--- src/rtl/pipe_pkg.sv ---
// pipe_pkg: shared defaults and the stage record (valid + payload) for elastic_pipeline.
package pipe_pkg;
    localparam int DEFAULT_WIDTH = 32;
    localparam int DEFAULT_DEPTH = 5;
    typedef struct packed {
        logic                     valid;
        logic [DEFAULT_WIDTH-1:0] data;
    } stage_t;
endpackage

--- src/rtl/pipe_stage.sv ---
// pipe_stage: one valid/data register; ports clk, reset, load (take d), drop (clear valid), d, q.
module pipe_stage
    import pipe_pkg::*;
#(
    parameter type rec_t = stage_t
) (
    input  logic clk,
    input  logic reset,
    input  logic load,
    input  logic drop,
    input  rec_t d,
    output rec_t q
);
    rec_t q_q, q_d;
    always_comb begin
        q_d = load ? d : rec_t'{valid: q_q.valid & ~drop, data: q_q.data};
    end
    always_ff @(posedge clk) begin
        if (reset) q_q <= '0;
        else q_q <= q_d;
    end
    assign q = q_q;
endmodule

--- src/rtl/elastic_pipeline.sv ---
// elastic_pipeline: DEPTH-stage valid/ready pipeline with per-stage flush and registered occupancy.
// Ports: clk, reset, in_valid/in_ready/in_data, out_valid/out_ready/out_data, flush_mask, occupancy.
module elastic_pipeline
    import pipe_pkg::*;
#(
    parameter int WIDTH = DEFAULT_WIDTH,
    parameter int DEPTH = DEFAULT_DEPTH,
    parameter int CNTW  = $clog2(DEPTH + 1)
) (
    input  logic             clk,
    input  logic             reset,
    input  logic             in_valid,
    output logic             in_ready,
    input  logic [WIDTH-1:0] in_data,
    output logic             out_valid,
    input  logic             out_ready,
    output logic [WIDTH-1:0] out_data,
    input  logic [DEPTH-1:0] flush_mask,
    output logic [CNTW-1:0]  occupancy
);
    typedef struct packed {
        logic             valid;
        logic [WIDTH-1:0] data;
    } rec_t;
    logic [DEPTH-1:0] valid, nv;
    logic [WIDTH-1:0] data [DEPTH];
    logic [CNTW-1:0]  occ_q, occ_d;
    for (genvar g = 0; g < DEPTH; g++) begin : g_st
        logic adv, free, load;
        logic [WIDTH-1:0] src;
        rec_t q;
        // Ready chain runs combinationally from the output back to stage 0.
        if (g == DEPTH - 1) begin : g_last
            assign adv = valid[g] & ~flush_mask[g] & out_ready;
        end else begin : g_mid
            assign adv = valid[g] & ~flush_mask[g] & g_st[g+1].free;
        end
        if (g == 0) begin : g_first
            assign load = in_valid & in_ready;
            assign src  = in_data;
        end else begin : g_next
            assign load = g_st[g-1].adv;
            assign src  = data[g-1];
        end
        assign free = ~valid[g] | flush_mask[g] | adv;
        // Next-cycle valid, used only for the occupancy count.
        assign nv[g] = load | (valid[g] & ~flush_mask[g] & ~adv);
        pipe_stage #(.rec_t(rec_t)) u_stage (
            .clk  (clk),
            .reset(reset),
            .load (load),
            .drop (flush_mask[g] | adv),
            .d    (rec_t'{valid: 1'b1, data: src}),
            .q    (q)
        );
        assign valid[g] = q.valid;
        assign data[g]  = q.data;
    end
    assign in_ready  = g_st[0].free & ~reset;
    assign out_valid = valid[DEPTH-1] & ~flush_mask[DEPTH-1];
    assign out_data  = data[DEPTH-1];
    always_comb begin
        occ_d = '0;
        for (int i = 0; i < DEPTH; i++) occ_d = occ_d + CNTW'(nv[i]);
    end
    always_ff @(posedge clk) begin
        if (reset) occ_q <= '0;
        else occ_q <= occ_d;
    end
    assign occupancy = occ_q;
endmodule

--- config.mk ---
export PLATFORM = asap7
export DESIGN_NAME = elastic_pipeline
export DESIGN_NICKNAME = d
export VERILOG_FILES = /design/src/rtl/pipe_pkg.sv /design/src/rtl/pipe_stage.sv /design/src/rtl/elastic_pipeline.sv
export SDC_FILE = /design/constraint.sdc
export NUM_CORES = 1
export LEC_CHECK = 0
export ABC_AREA = 0
export BUFFER_PORTS_ARGS = -buffer_cell BUFx2_ASAP7_75t_R
export CORE_MARGIN = 1.5
export CORE_UTILIZATION = 35
export CORNER = BC
export CTS_BUF_LIST = BUFx4_ASAP7_75t_R
export DETAILED_ROUTE_END_ITERATION = 10
export GPL_TIMING_DRIVEN = 0
export SYNTH_ARGS = -nofsm -noshare
export SYNTH_HDL_FRONTEND = slang
export SYNTH_SLANG_ARGS = --single-unit
export TNS_END_PERCENT = 100
--- constraint.sdc ---
# times in ps, capacitances in fF
create_clock -name clk -period 240 [get_ports clk]
set_input_delay 48 -clock clk [delete_from_list [all_inputs] [get_ports clk]]
set_output_delay 48 -clock clk [all_outputs]
set_load 5 [all_outputs]
==> results of run 1 <==
==> stage by stage <==
step           power (mW)  cells  setup WS, ps
2_1_floorplan        1.21    781         -26.8
3_3_place_gp         1.23    983         -56.6
3_5_place_dp         1.23    983         -57.3
4_1_cts              1.82   1023         -26.6
5_1_grt              1.85   1053         -26.6
6_report             1.81   1053         -16.9
==> area by class of cell <==
cell class | instances | area, µm²
plain buffers | 91 | 7.90
flip-flops and latches | 168 | 49.0
inverters | 102 | 4.46
fillers | 1460 | 173
clock buffers | 20 | 2.04
well taps | 126 | 3.67
repair buffers | 114 | 8.53
clock inverters | 12 | 0.977
multi-input cells | 420 | 42.0
==> worst max-delay path, cell delays in order, from the launching register on <==
cell and delay [ps]:
DFFHQNx1 40, OR5x1 38, BUFx3 19, NOR3x2 14
BUFx6f 17, NOR2x2 7, BUFx6f 16
==> sequential cells by signal, summed over array words and instances (netlist names) <==
signal and flops:
g_st.u_stage.q 165, occupancy 3
==> cells in the mapped netlist (2+ instances only) <==
master,n
DFFHQNx1,168
INVx1,102
AO21x1,97
BUFx2,74
OAI21x1,65
OA211x2,64
NOR2x1,40
NAND2x1,37
OR2x2,35
OR3x1,34
OA21x2,33
AND2x2,6
BUFx3,6
BUFx6f,5
BUFx12f,3
BUFx4f,3
FAx1,2
==> power groups by stage <==
stage | Sequential [mW] | Combinational (mW) | Clock [mW]
after floorplan | 1.12 | 0.0859 | 0
after global placement | 1.12 | 0.113 | 0
after detailed placement | 1.12 | 0.113 | 0
after CTS | 1.08 | 0.115 | 0.621
after global routing | 1.08 | 0.129 | 0.646
final | 1.08 | 0.122 | 0.610
==> path summary, 6_finish.rpt <==
kind | endpoint | cells past startpoint | start
worst min register to register | g_st[2].u_stage.q[24] | 2 | g_st[1].u_stage.q[24]
worst max register to register | occupancy[1] | 9 | g_st[4].u_stage.q[32]
worst max-delay path | in_ready | 6 | g_st[4].u_stage.q[32]
worst min-delay path | g_st[0].u_stage.q[22] | 2 | in_data[22]
==> cells by family after synthesis <==
logic type | synth area share (%)
AND/OR/NAND/NOR | 13.4
buffers and inverters | 11.9
XOR/XNOR | 0.156
flip-flops | 47.6
adder cells (fa/ha/maj) | 0.397
AO/OA/AOI/OAI | 26.5
==> layer usage <==
metal / wire length (µm) / track usage (%) / vias to the layer above
M1: - / - / 2789
M2: 814 / 13.1 / 3236
M3: 803 / 9.93 / 209
M4: 101 / 1.70 / 54
M5: 67 / 1.85 / 0
M6: 0 / 0 / 0
M7: 0 / 0 / -
==> what timing repair did <==
action,CTS,global route
hold buffers,3,24
pin swaps,6,1
resized for setup,9,1
endpoints found under the setup margin,4,4
setup buffers,5,5
endpoints found under the hold margin,3,24
cloned,0,1
==> summary.txt, run 1 <==
Power
  – Leakage power: 83.5 nW
  – Clock power frac: 33.7%
  – Psw: 453 µW
  – Pwr per Cell Area: about 15000 mW/mm²
  – Comb pwr share: between 6 and 7%
  – Switching share of power: about a quarter
  – Peak supply drop: roughly 4000 µV
  – P_int: ~1.4 mW
  – Sequential share of power: between 50 and 60%

Placement
  – Routability Congestion: ~0.53
  – Port-buffer cells: 76
  – Placed cell area: around 110 µm²
  – HPWL reported at the end of detailed placement: between 1 and 1.5 mm

Synthesis
  – Leading area contributor after synthesis: DFFHQNx1
  – Synth Warn #: 1
  – Syn Area/Cell: 0.132 µm²
  – Largest cells by area after synthesis: DFFHQNx1 (48%), AO21x1 (8.2%), OAI21x1 (7.4%)
  – Ys flop type: DFFHQNx1
  – Sequential share of the synthesized area: 47.6%
  – Cell count after synthesis: 781
  – Synth top area share: a little under half
  – Register bit total from synthesis: roughly 170
  – Syn nets: between 800 and 900
  – Synth cell types: 24
  – Cell Area, Synth: a little over 100 µm²
  – Async S/R FF share, synth: 0%

GRT
  – Global Route Usage Sum: under 10%
  – First-pass GRT wire length: roughly 2.9 mm
  – Vias in the first global route: a little under 6000
  – Largest net degree at the start of global routing: 17
  – Overflow after GRT: 0

Timing
  – Skew final: 3.65 ps
  – Worst slew pin tran: between 50 and 60 ps
  – WHS: 2.88 ps
  – RSZ-0062 raised after global routing: yes
  – Final WS setup: -16.9 ps
  – Final Hold Viols: 0
  – Final setup violating endpoints: 3
  – Max transition margin: 82.2%
  – Final min period: 257 ps
  – Max Slew Vio Count: 0
  – Highest clock rate: approximately 3.9 GHz
  – Fin Setup TNS: -34.0 ps
  – Final period util: 107%

Setup path
  – Max FO, Critical Path: 5
  – Critical Path RT: 192 ps
  – CP Class: register to primary output
  – Setup slack, reg-to-reg: -16 ps
  – Nature of the critical path endpoint: primary output
  – Crit path launch type: register
  – Worst Path Arrival: around 210 ps

Floorplan
  – Ports: just under 80
  – Die Area: 406 µm²
  – DIE HEIGHT: 20.1 µm
  – Die Width: 20.1 µm
  – Core Footprint: 291 µm²
  – Starting Density: 35.3%
  – FP Rows: 63

CTS
  – Num CTS Buffers: 17
  – Clock Sinks: around 170
  – Root buf cell: BUFx4
  – Longest Clk Path Bufs: 2
  – Skew-Pair Late Insertion Delay: between 50 and 60 ps
  – H-tree levels: 4
  – CTS tree: built
  – Clk slew on worst S/H paths: 20 ps

Drt
  – Total number of vias: between 6000 and 7000
  – Drt total wl: about 1.8 mm
  – Wire per inst: approximately 1.7 µm
  – ANT nets after route: 0
  – DRC viols: 0
  – 1st-iter DRT viols: 100
  – DR pass1 iterations: 4
  – Vias per std cell: 5.97

Hold path
  – Worst Hold Class: input port to register

Finish
  – Finished Core Util: roughly two fifths
  – Final Cell Area: between 100 and 150 µm²
  – Ratio of cells with drive above 1 in the final layout: 41.1%
  – N_diodes: 0
  – Commonest non-fill, non-tap cell in the layout: BUFx2
  – Most frequent cells in the layout: BUFx2 (175), DFFHQNx1 (168), INVx1 (102)
  – Final #Nets: 957
  – P&R area growth vs syn: 15.2%

Outcome
  – Failing checks: setup timing
  – Status: finished with violations

Job
  – Max-cap violation count: 0
Note: power is estimated with default switching activity, not from simulation.
==> run 2, diff against run 1 <==
--- a/config.mk
+++ b/config.mk
@@ -5,7 +5,7 @@
 export SDC_FILE = /design/constraint.sdc
 export NUM_CORES = 1
 export LEC_CHECK = 0
-export ABC_AREA = 0
+export ABC_AREA = 1
 export BUFFER_PORTS_ARGS = -buffer_cell BUFx2_ASAP7_75t_R
 export CORE_MARGIN = 1.5
 export CORE_UTILIZATION = 35
@@ -13,6 +13,7 @@
 export CTS_BUF_LIST = BUFx4_ASAP7_75t_R
 export DETAILED_ROUTE_END_ITERATION = 10
 export GPL_TIMING_DRIVEN = 0
+export SLEW_MARGIN = 10
 export SYNTH_ARGS = -nofsm -noshare
 export SYNTH_HDL_FRONTEND = slang
 export SYNTH_SLANG_ARGS = --single-unit
==> summary.txt, run 2 <==
GRT
  – Vias in the first global route: 6054 (+3.1%)
  – Global Route Usage Sum: 5.07% (-0.35 points)
  – Overflow after GRT: 0 (unchanged)
  – First-pass GRT wire length: 2.88 mm (+0.59%)
  – Largest net degree at the start of global routing: 17 (unchanged)

Setup path
  – Critical Path RT: 289 ps (+97 ps)
  – CP Class: register to register
  – Start point of the critical path: g_st[3].u_stage.q[32]
  – Worst R2R Path Depth: 11 (+2)
  – Crit path launch type: register
  – Critical R2R Launch: g_st[3].u_stage.q[32]
  – Setup slack, reg-to-reg: 4 ps (+20 ps)
  – Max FO, Critical Path: 3 (-2)
  – Nature of the critical path endpoint: register
  – Worst Path Arrival: 285 ps (+76 ps)

Synthesis
  – Synth cell count leaders: INVx1 (169), DFFHQNx1 (168), NAND2x1 (101), BUFx2 (68), OAI21x1 (67)
  – Cell Area, Synth: 111 µm² (+7.4%)
  – Syn Area/Cell: 0.131 µm² (-0.81%)
  – Sequential share of the synthesized area: 44.3% (-3.3 points)
  – Cell count after synthesis: 846 (+8.3%)
  – Synth top area share: 44.3% (-3.3 points)
  – Async S/R FF share, synth: 0% (unchanged)
  – Synth cell types: 26 (+8.3%)
  – Leading area contributor after synthesis: DFFHQNx1
  – Syn nets: 889 (+7.9%)
  – Most frequent cell after synthesis: INVx1
  – Register bit total from synthesis: 168 (unchanged)
  – Synth Warn #: 1 (unchanged)
  – Largest cells by area after synthesis: DFFHQNx1 (44%), NAND2x1 (8.0%), OAI21x1 (7.1%)
  – Ys flop type: DFFHQNx1

Timing
  – Final WS setup: 4.10 ps (+20.9 ps)
  – RSZ-0062 raised after global routing: yes
  – WHS: 3.37 ps (+0.490 ps)
  – Max Slew Vio Count: 0 (unchanged)
  – Final min period: 236 ps (-20.9 ps)
  – Highest clock rate: 4.24 GHz (+8.9%)
  – Worst slew pin tran: 67.1 ps (+10.2 ps)
  – Final setup violating endpoints: 0 (-3)
  – Final Hold Viols: 0 (unchanged)
  – Max transition margin: 79.0% (-3.2 points)
  – Final period util: 98.3% (-8.7 points)
  – Skew final: 4.24 ps (+0.589 ps)

Drt
  – Routed M3 length: 769 µm (-4.2%)
  – Drt total wl: 1.72 mm (-3.6%)
  – ANT nets after route: 0 (unchanged)
  – DR pass1 iterations: 3 (-1)
  – Routed length on M4: 92 µm (-8.9%)
  – 1st-iter DRT viols: 127 (+27%)
  – Vias per std cell: 5.66 (-5.3%)
  – Total number of vias: 6210 (-1.2%)
  – Wire per inst: 1.57 µm (-7.6%)
  – WL M2: 791 µm (-2.8%)
  – DRC viols: 0 (unchanged)

Floorplan
  – Starting Density: 35.6% (+0.23 points)
  – Die Area: 431 µm² (+6.3%)
  – Core Footprint: 311 µm² (+6.8%)
  – DIE HEIGHT: 20.8 µm (+3.1%)
  – Ports: 78 (unchanged)
  – FP Rows: 65 (+3.2%)
  – Die Width: 20.8 µm (+3.1%)

Power
  – Pwr per Cell Area: 15300 mW/mm² (about the same)
  – Peak supply drop: 3790 µV (-3.7%)
  – Leakage power: 77.9 nW (-6.8%)

CTS
  – Clock Sinks: 168 (unchanged)
  – Clk slew on worst S/H paths: 22 ps (+2 ps)
  – Root buf cell: BUFx4
  – H-tree levels: 4 (unchanged)
  – Num CTS Buffers: 17 (unchanged)
  – Longest Clk Path Bufs: 2 (unchanged)
  – CTS tree: built
  – Skew-Pair Late Insertion Delay: 58 ps (about the same)

Hold path
  – Worst Hold Class: input port to register
  – Hold path depth: 3 (+1)
  – Hold path start: in_data[5]

Finish
  – N_diodes: 0 (unchanged)
  – P&R area growth vs syn: 13.3%
  – Final #Nets: 998 (+4.3%)
  – Finished Core Util: 40.3% (-0.43 points)
  – Max reg flops: 165 (unchanged)
  – Ratio of cells with drive above 1 in the final layout: 33.8% (-7.3 points)
  – Most frequent cells in the layout: INVx1 (168), DFFHQNx1 (168), BUFx2 (151)

Placement
  – Routability Congestion: 0.523 (-0.53%)
  – Dpl ws: -31.6 ps (+25.7 ps)
  – Port-buffer cells: 75 (-1.3%)
  – HPWL reported at the end of detailed placement: 1.37 mm (-1.3%)

Outcome
  – Status: finished, final reports clean

Job
  – Max-cap violation count: 0 (unchanged)
## run 2: cells by family (layout without fill, tap and decap cells)
logic type               after synthesis  in the layout  share of synthesized area [%]
flip-flops                           168            168                           44.3
buffers and inverters                259            381                           13.9
adder cells (fa/ha/maj)                2              2                          0.369
AO/OA/AOI/OAI                        229            229                           23.7
AND/OR/NAND/NOR                      188            188                           17.7
## run 2: cell type report
type,instances,area (µm²)
Clock buffer,17,1.74
Sequential cell,168,49.0
Buffer,87,7.63
Timing Repair Buffer,92,6.90
Fill cell,1607,186
Tap cell,130,3.79
Multi-Input combinational cell,419,46.5
Clock inverter,15,2.26
Inverter,170,7.46
## run 2: stage by stage
| step | TNS (ps) | instances | area [µm²] | power (mW) |
|---|---|---|---|---|
| final | 0 | 1098 | 125 | 1.91 |
| after global routing | -22.0 | 1098 | 125 | 1.97 |
| after CTS | -4.50 | 1089 | 125 | 1.92 |
| after detailed placement | -88.3 | 1051 | 120 | 1.32 |
| after global placement | -90.1 | 1051 | 120 | 1.32 |
| after floorplan | 0 | 846 | 111 | 1.28 |
## run 2: final timing paths
check	endpoint
setup / recovery	occupancy[1]
hold / removal	g_st[0].u_stage.q[5]
setup reg to reg	occupancy[1]
hold reg to reg	g_st[1].u_stage.q[16]
## run 2: where the power goes
part / switching [mW] / internal, mW
Sequential: 0.0197 / 1.08
Combinational: 0.107 / 0.0663
Clock: 0.423 / 0.216
Total: 0.549 / 1.36
## run 2: metal layers
metal | up-vias | GRT usage [%]
M1 | 2831 | -
M2 | 3160 | 12.1
M3 | 156 | 9.32
M4 | 61 | 1.75
M5 | 2 | 1.66
M6 | 0 | 0
M7 | - | 0
## run 2: what timing repair did
item / 4_1_cts / 5_1_grt
setup buffers: 7 / 1
hold buffers: 0 / 9
pin swaps: 9 / 5
endpoints found under the setup margin: 4 / 4
resized for setup: 8 / 0
hold endpoints to repair: 0 / 9
## run 2: worst max-delay path: stages, from the launching register on
cell and delay, ps:
DFFHQNx1 43, NOR2x2 14, BUFx3 18, INVx2 10, NOR2x2 11, NAND3x2 10, NAND2x2 14, FAx1 33
INVx1 12, FAx1 22, OR2x2 22, AND3x1 17
==> run 3, diff against run 2 <==
--- a/config.mk
+++ b/config.mk
@@ -16,5 +16,7 @@
 export SLEW_MARGIN = 10
 export SYNTH_ARGS = -nofsm -noshare
 export SYNTH_HDL_FRONTEND = slang
+export SYNTH_HIERARCHICAL = 1
+export SYNTH_MINIMUM_KEEP_SIZE = 0
 export SYNTH_SLANG_ARGS = --single-unit
 export TNS_END_PERCENT = 100
==> summary.txt, run 3 <==
Synthesis
  – Post-synthesis compound-gate area fraction: 15.0% (-8.7 points)
  – Synth cell count leaders: NOR2x2 (303), INVx1 (185), DFFHQNx1 (168), OAI21x1 (167), NOR2x1 (31)
  – Syn Area/Cell: 0.146 µm² (+12%)
  – Largest family of logic cells by synthesized area: simple AND/OR/NAND/NOR gates
  – Register bit total from synthesis: 168 (unchanged)
  – Cell Area, Synth: 138 µm² (+25%)
  – Synth Warn #: 37 (+36)
  – Synth top area share: 35.6% (-8.8 points)
  – Post-synthesis simple-gate area fraction: 35.4% (+18 points)
  – Ys flop type: DFFHQNx1
  – Cell count after synthesis: 944 (+12%)
  – Adder-cell share of the synthesized area: 0.296% (-0.073 points)
  – Post-synthesis xor/xnor area fraction: 0.116% (+0.12 points)
  – Async S/R FF share, synth: 0% (unchanged)
  – Most frequent cell after synthesis: NOR2x2
  – Sequential share of the synthesized area: 35.6% (-8.8 points)
  – Synth cell types: 24 (-7.7%)
  – Leading area contributor after synthesis: DFFHQNx1
  – Largest cells by area after synthesis: DFFHQNx1 (36%), NOR2x2 (32%), OAI21x1 (14%)

Setup path
  – Critical Path RT: 192 ps (-97 ps)
  – Worst Path Arrival: 196 ps (-88 ps)
  – Nature of the critical path endpoint: primary output
  – CP Class: register to primary output
  – Max FO, Critical Path: 3 (unchanged)
  – Crit path launch type: register

Finish
  – Commonest non-fill, non-tap cell in the layout: NOR2x2
  – N_diodes: 0 (unchanged)
  – Layout Cells excl Fill: 1238 (+13%)
  – Final Cell Area: 155 µm² (+24%)
  – Ratio of cells with drive above 1 in the final layout: 48.3% (+14 points)
  – Max reg flops: 165 (unchanged)
  – Finished Core Util: 39.6% (-0.64 points)
  – FILL cells: 1835 (+14%)
  – Final #Nets: 1122 (+12%)
  – P&R area growth vs syn: 12.4%
  – Most frequent cells in the layout: NOR2x2 (303), INVx1 (179), DFFHQNx1 (168)

Timing
  – Max transition margin: 87.1% (+8.1 points)
  – Final Hold Viols: 0 (unchanged)
  – Final WS setup: -4.33 ps (-8.42 ps)
  – Max Slew Vio Count: 0 (unchanged)
  – Final min period: 244 ps (+8.42 ps)
  – Highest clock rate: 4.09 GHz (-3.4%)
  – Fin Setup TNS: -4.33 ps (-4.33 ps)
  – RSZ-0062 raised after global routing: yes
  – Worst slew pin tran: 41.2 ps (-26.0 ps)
  – Skew final: 4.45 ps (+0.206 ps)
  – Final setup violating endpoints: 1 (+1)
  – Final period util: 102% (+3.5 points)

GRT
  – First-pass GRT wire length: 3.12 mm (+8.5%)
  – Largest net degree at the start of global routing: 17 (unchanged)
  – Overflow after GRT: 0 (unchanged)
  – Global Route Usage Sum: 4.55% (-0.52 points)
  – Vias in the first global route: 6294 (+4.0%)

Power
  – Peak supply drop: 4270 µV (+13%)
  – Pwr per Cell Area: 13000 mW/mm² (-15%)
  – Tot Pwr: 2.02 mW (+5.5%)
  – Leakage power: 102 nW (+31%)

CTS
  – Longest Clk Path Bufs: 2 (unchanged)
  – Clk slew on worst S/H paths: 22 ps (about the same)
  – H-tree levels: 4 (unchanged)
  – Num CTS Buffers: 17 (unchanged)
  – Root buf cell: BUFx4
  – CTS tree: built
  – Skew-Pair Late Insertion Delay: 58 ps (about the same)
  – Clock Sinks: 168 (unchanged)

Placement
  – HPWL reported at the end of detailed placement: 1.49 mm (+9.4%)
  – Placed cell area: 148 µm² (+23%)
  – Port-buffer cells: 77 (+2.7%)
  – Cell count after placement: 1171 (+11%)
  – Routability Congestion: 0.505 (-3.4%)

Drt
  – DRC viols: 0 (unchanged)
  – Wire per inst: 1.40 µm (-11%)
  – Total number of vias: 6457 (+4.0%)
  – Drt total wl: 1.73 mm (+0.64%)
  – Vias per std cell: 5.22 (-7.8%)
  – Routed M3 length: 759 µm (-1.3%)
  – DR pass1 iterations: 2 (-1)
  – WL M2: 808 µm (+2.1%)
  – Routed length on M4: 93 µm (+1.1%)
  – 1st-iter DRT viols: 36 (-72%)
  – ANT nets after route: 0 (unchanged)

Floorplan
  – Die Area: 522 µm² (+21%)
  – Die Width: 22.8 µm (+10%)
  – Core Footprint: 391 µm² (+26%)
  – FP Rows: 73 (+12%)
  – Ports: 78 (unchanged)
  – Starting Density: 35.3% (-0.29 points)
  – DIE HEIGHT: 22.8 µm (+10%)

Outcome
  – Failing checks: setup timing
  – Status: finished with violations

Hold path
  – Worst Hold Class: input port to register

Job
  – Max-cap violation count: 0 (unchanged)
[run 3: cell types whose count changed in the layout (fill, tap and decap cells not counted), moves of 32 or more]
cell	delta
AOI21x1	-59
BUFx2	-48
NAND2x1	-99
NAND3x1	-32
NOR2x2	+298
OA211x2	-64
OA21x2	-32
OAI21x1	+100
[run 3: what timing repair did]
item                                    CTS  global route
setup buffers                             9             0
hold buffers                              8            18
pin swaps                                 5             2
gates cloned                              0             0
endpoints found under the setup margin    4             4
hold endpoints to repair                  8            18
resized for setup                         5             1
[run 3: final timing paths]
kind                              start                     to  slack [ps]  cells past startpoint
hold / removal              in_data[24]  g_st[0].u_stage/q[24]           4                      3
hold reg to reg   g_st[3].u_stage/q[28]  g_st[4].u_stage/q[28]          46                      3
setup / recovery  g_st[4].u_stage/q[32]               in_ready          -4                      7
setup reg to reg  g_st[4].u_stage/q[32]           occupancy[1]           2                     12
[run 3: layout make-up]
cell class	instances	area (µm²)	area share, %
buffer	51	9.26	5.98
tie	5	0.219	0.141
sequential	168	49.0	31.6
clock buffer	18	1.84	1.19
multi-input combinational	527	69.9	45.2
clock inverter	14	2.42	1.56
inverter	197	9.65	6.23
timing repair buffer	112	8.31	5.37
tap	146	4.26	2.75
[run 3: critical path: stages (launching register included)]
cell and delay [ps]:
DFFHQNx1 41, INVx2 10, INVx4 7, NOR3x2 13
NAND3x2 20, NOR3x2 16, NOR2x1 10, BUFx3 18
[run 3: through the flow]
step                hold WS (ps)  setup WS, ps
floorplan                   45.0         -9.66
global placement            45.9         -34.2
detailed placement          46.2         -36.7
CTS                        0.133         -9.55
global route             0.00735         -18.1
finish                      4.36         -4.33
[run 3: cells by family (layout without fill, tap and decap cells)]
kind of cell / Yosys count / count (layout)
XOR/XNOR: 1 / 1
buffers and inverters: 248 / 392
adder cells (fa/ha/maj): 2 / 2
AND/OR/NAND/NOR: 346 / 346
flip-flops: 168 / 168
AO/OA/AOI/OAI: 178 / 178
other: 1 / 5
[run 3: routing by layer]
layer / track usage (%) / part of all wire, %
M7: 0 / 0
M6: 0 / 0
M5: 1.67 / 4.1
M4: 1.82 / 5.4
M3: 7.69 / 44
M2: 11.3 / 47
[run 3: power breakdown]
part / switching [mW] / internal, mW
clock: 0.426 / 0.225
sequential: 0.00782 / 1.09
combinational: 0.176 / 0.0973
total: 0.610 / 1.41
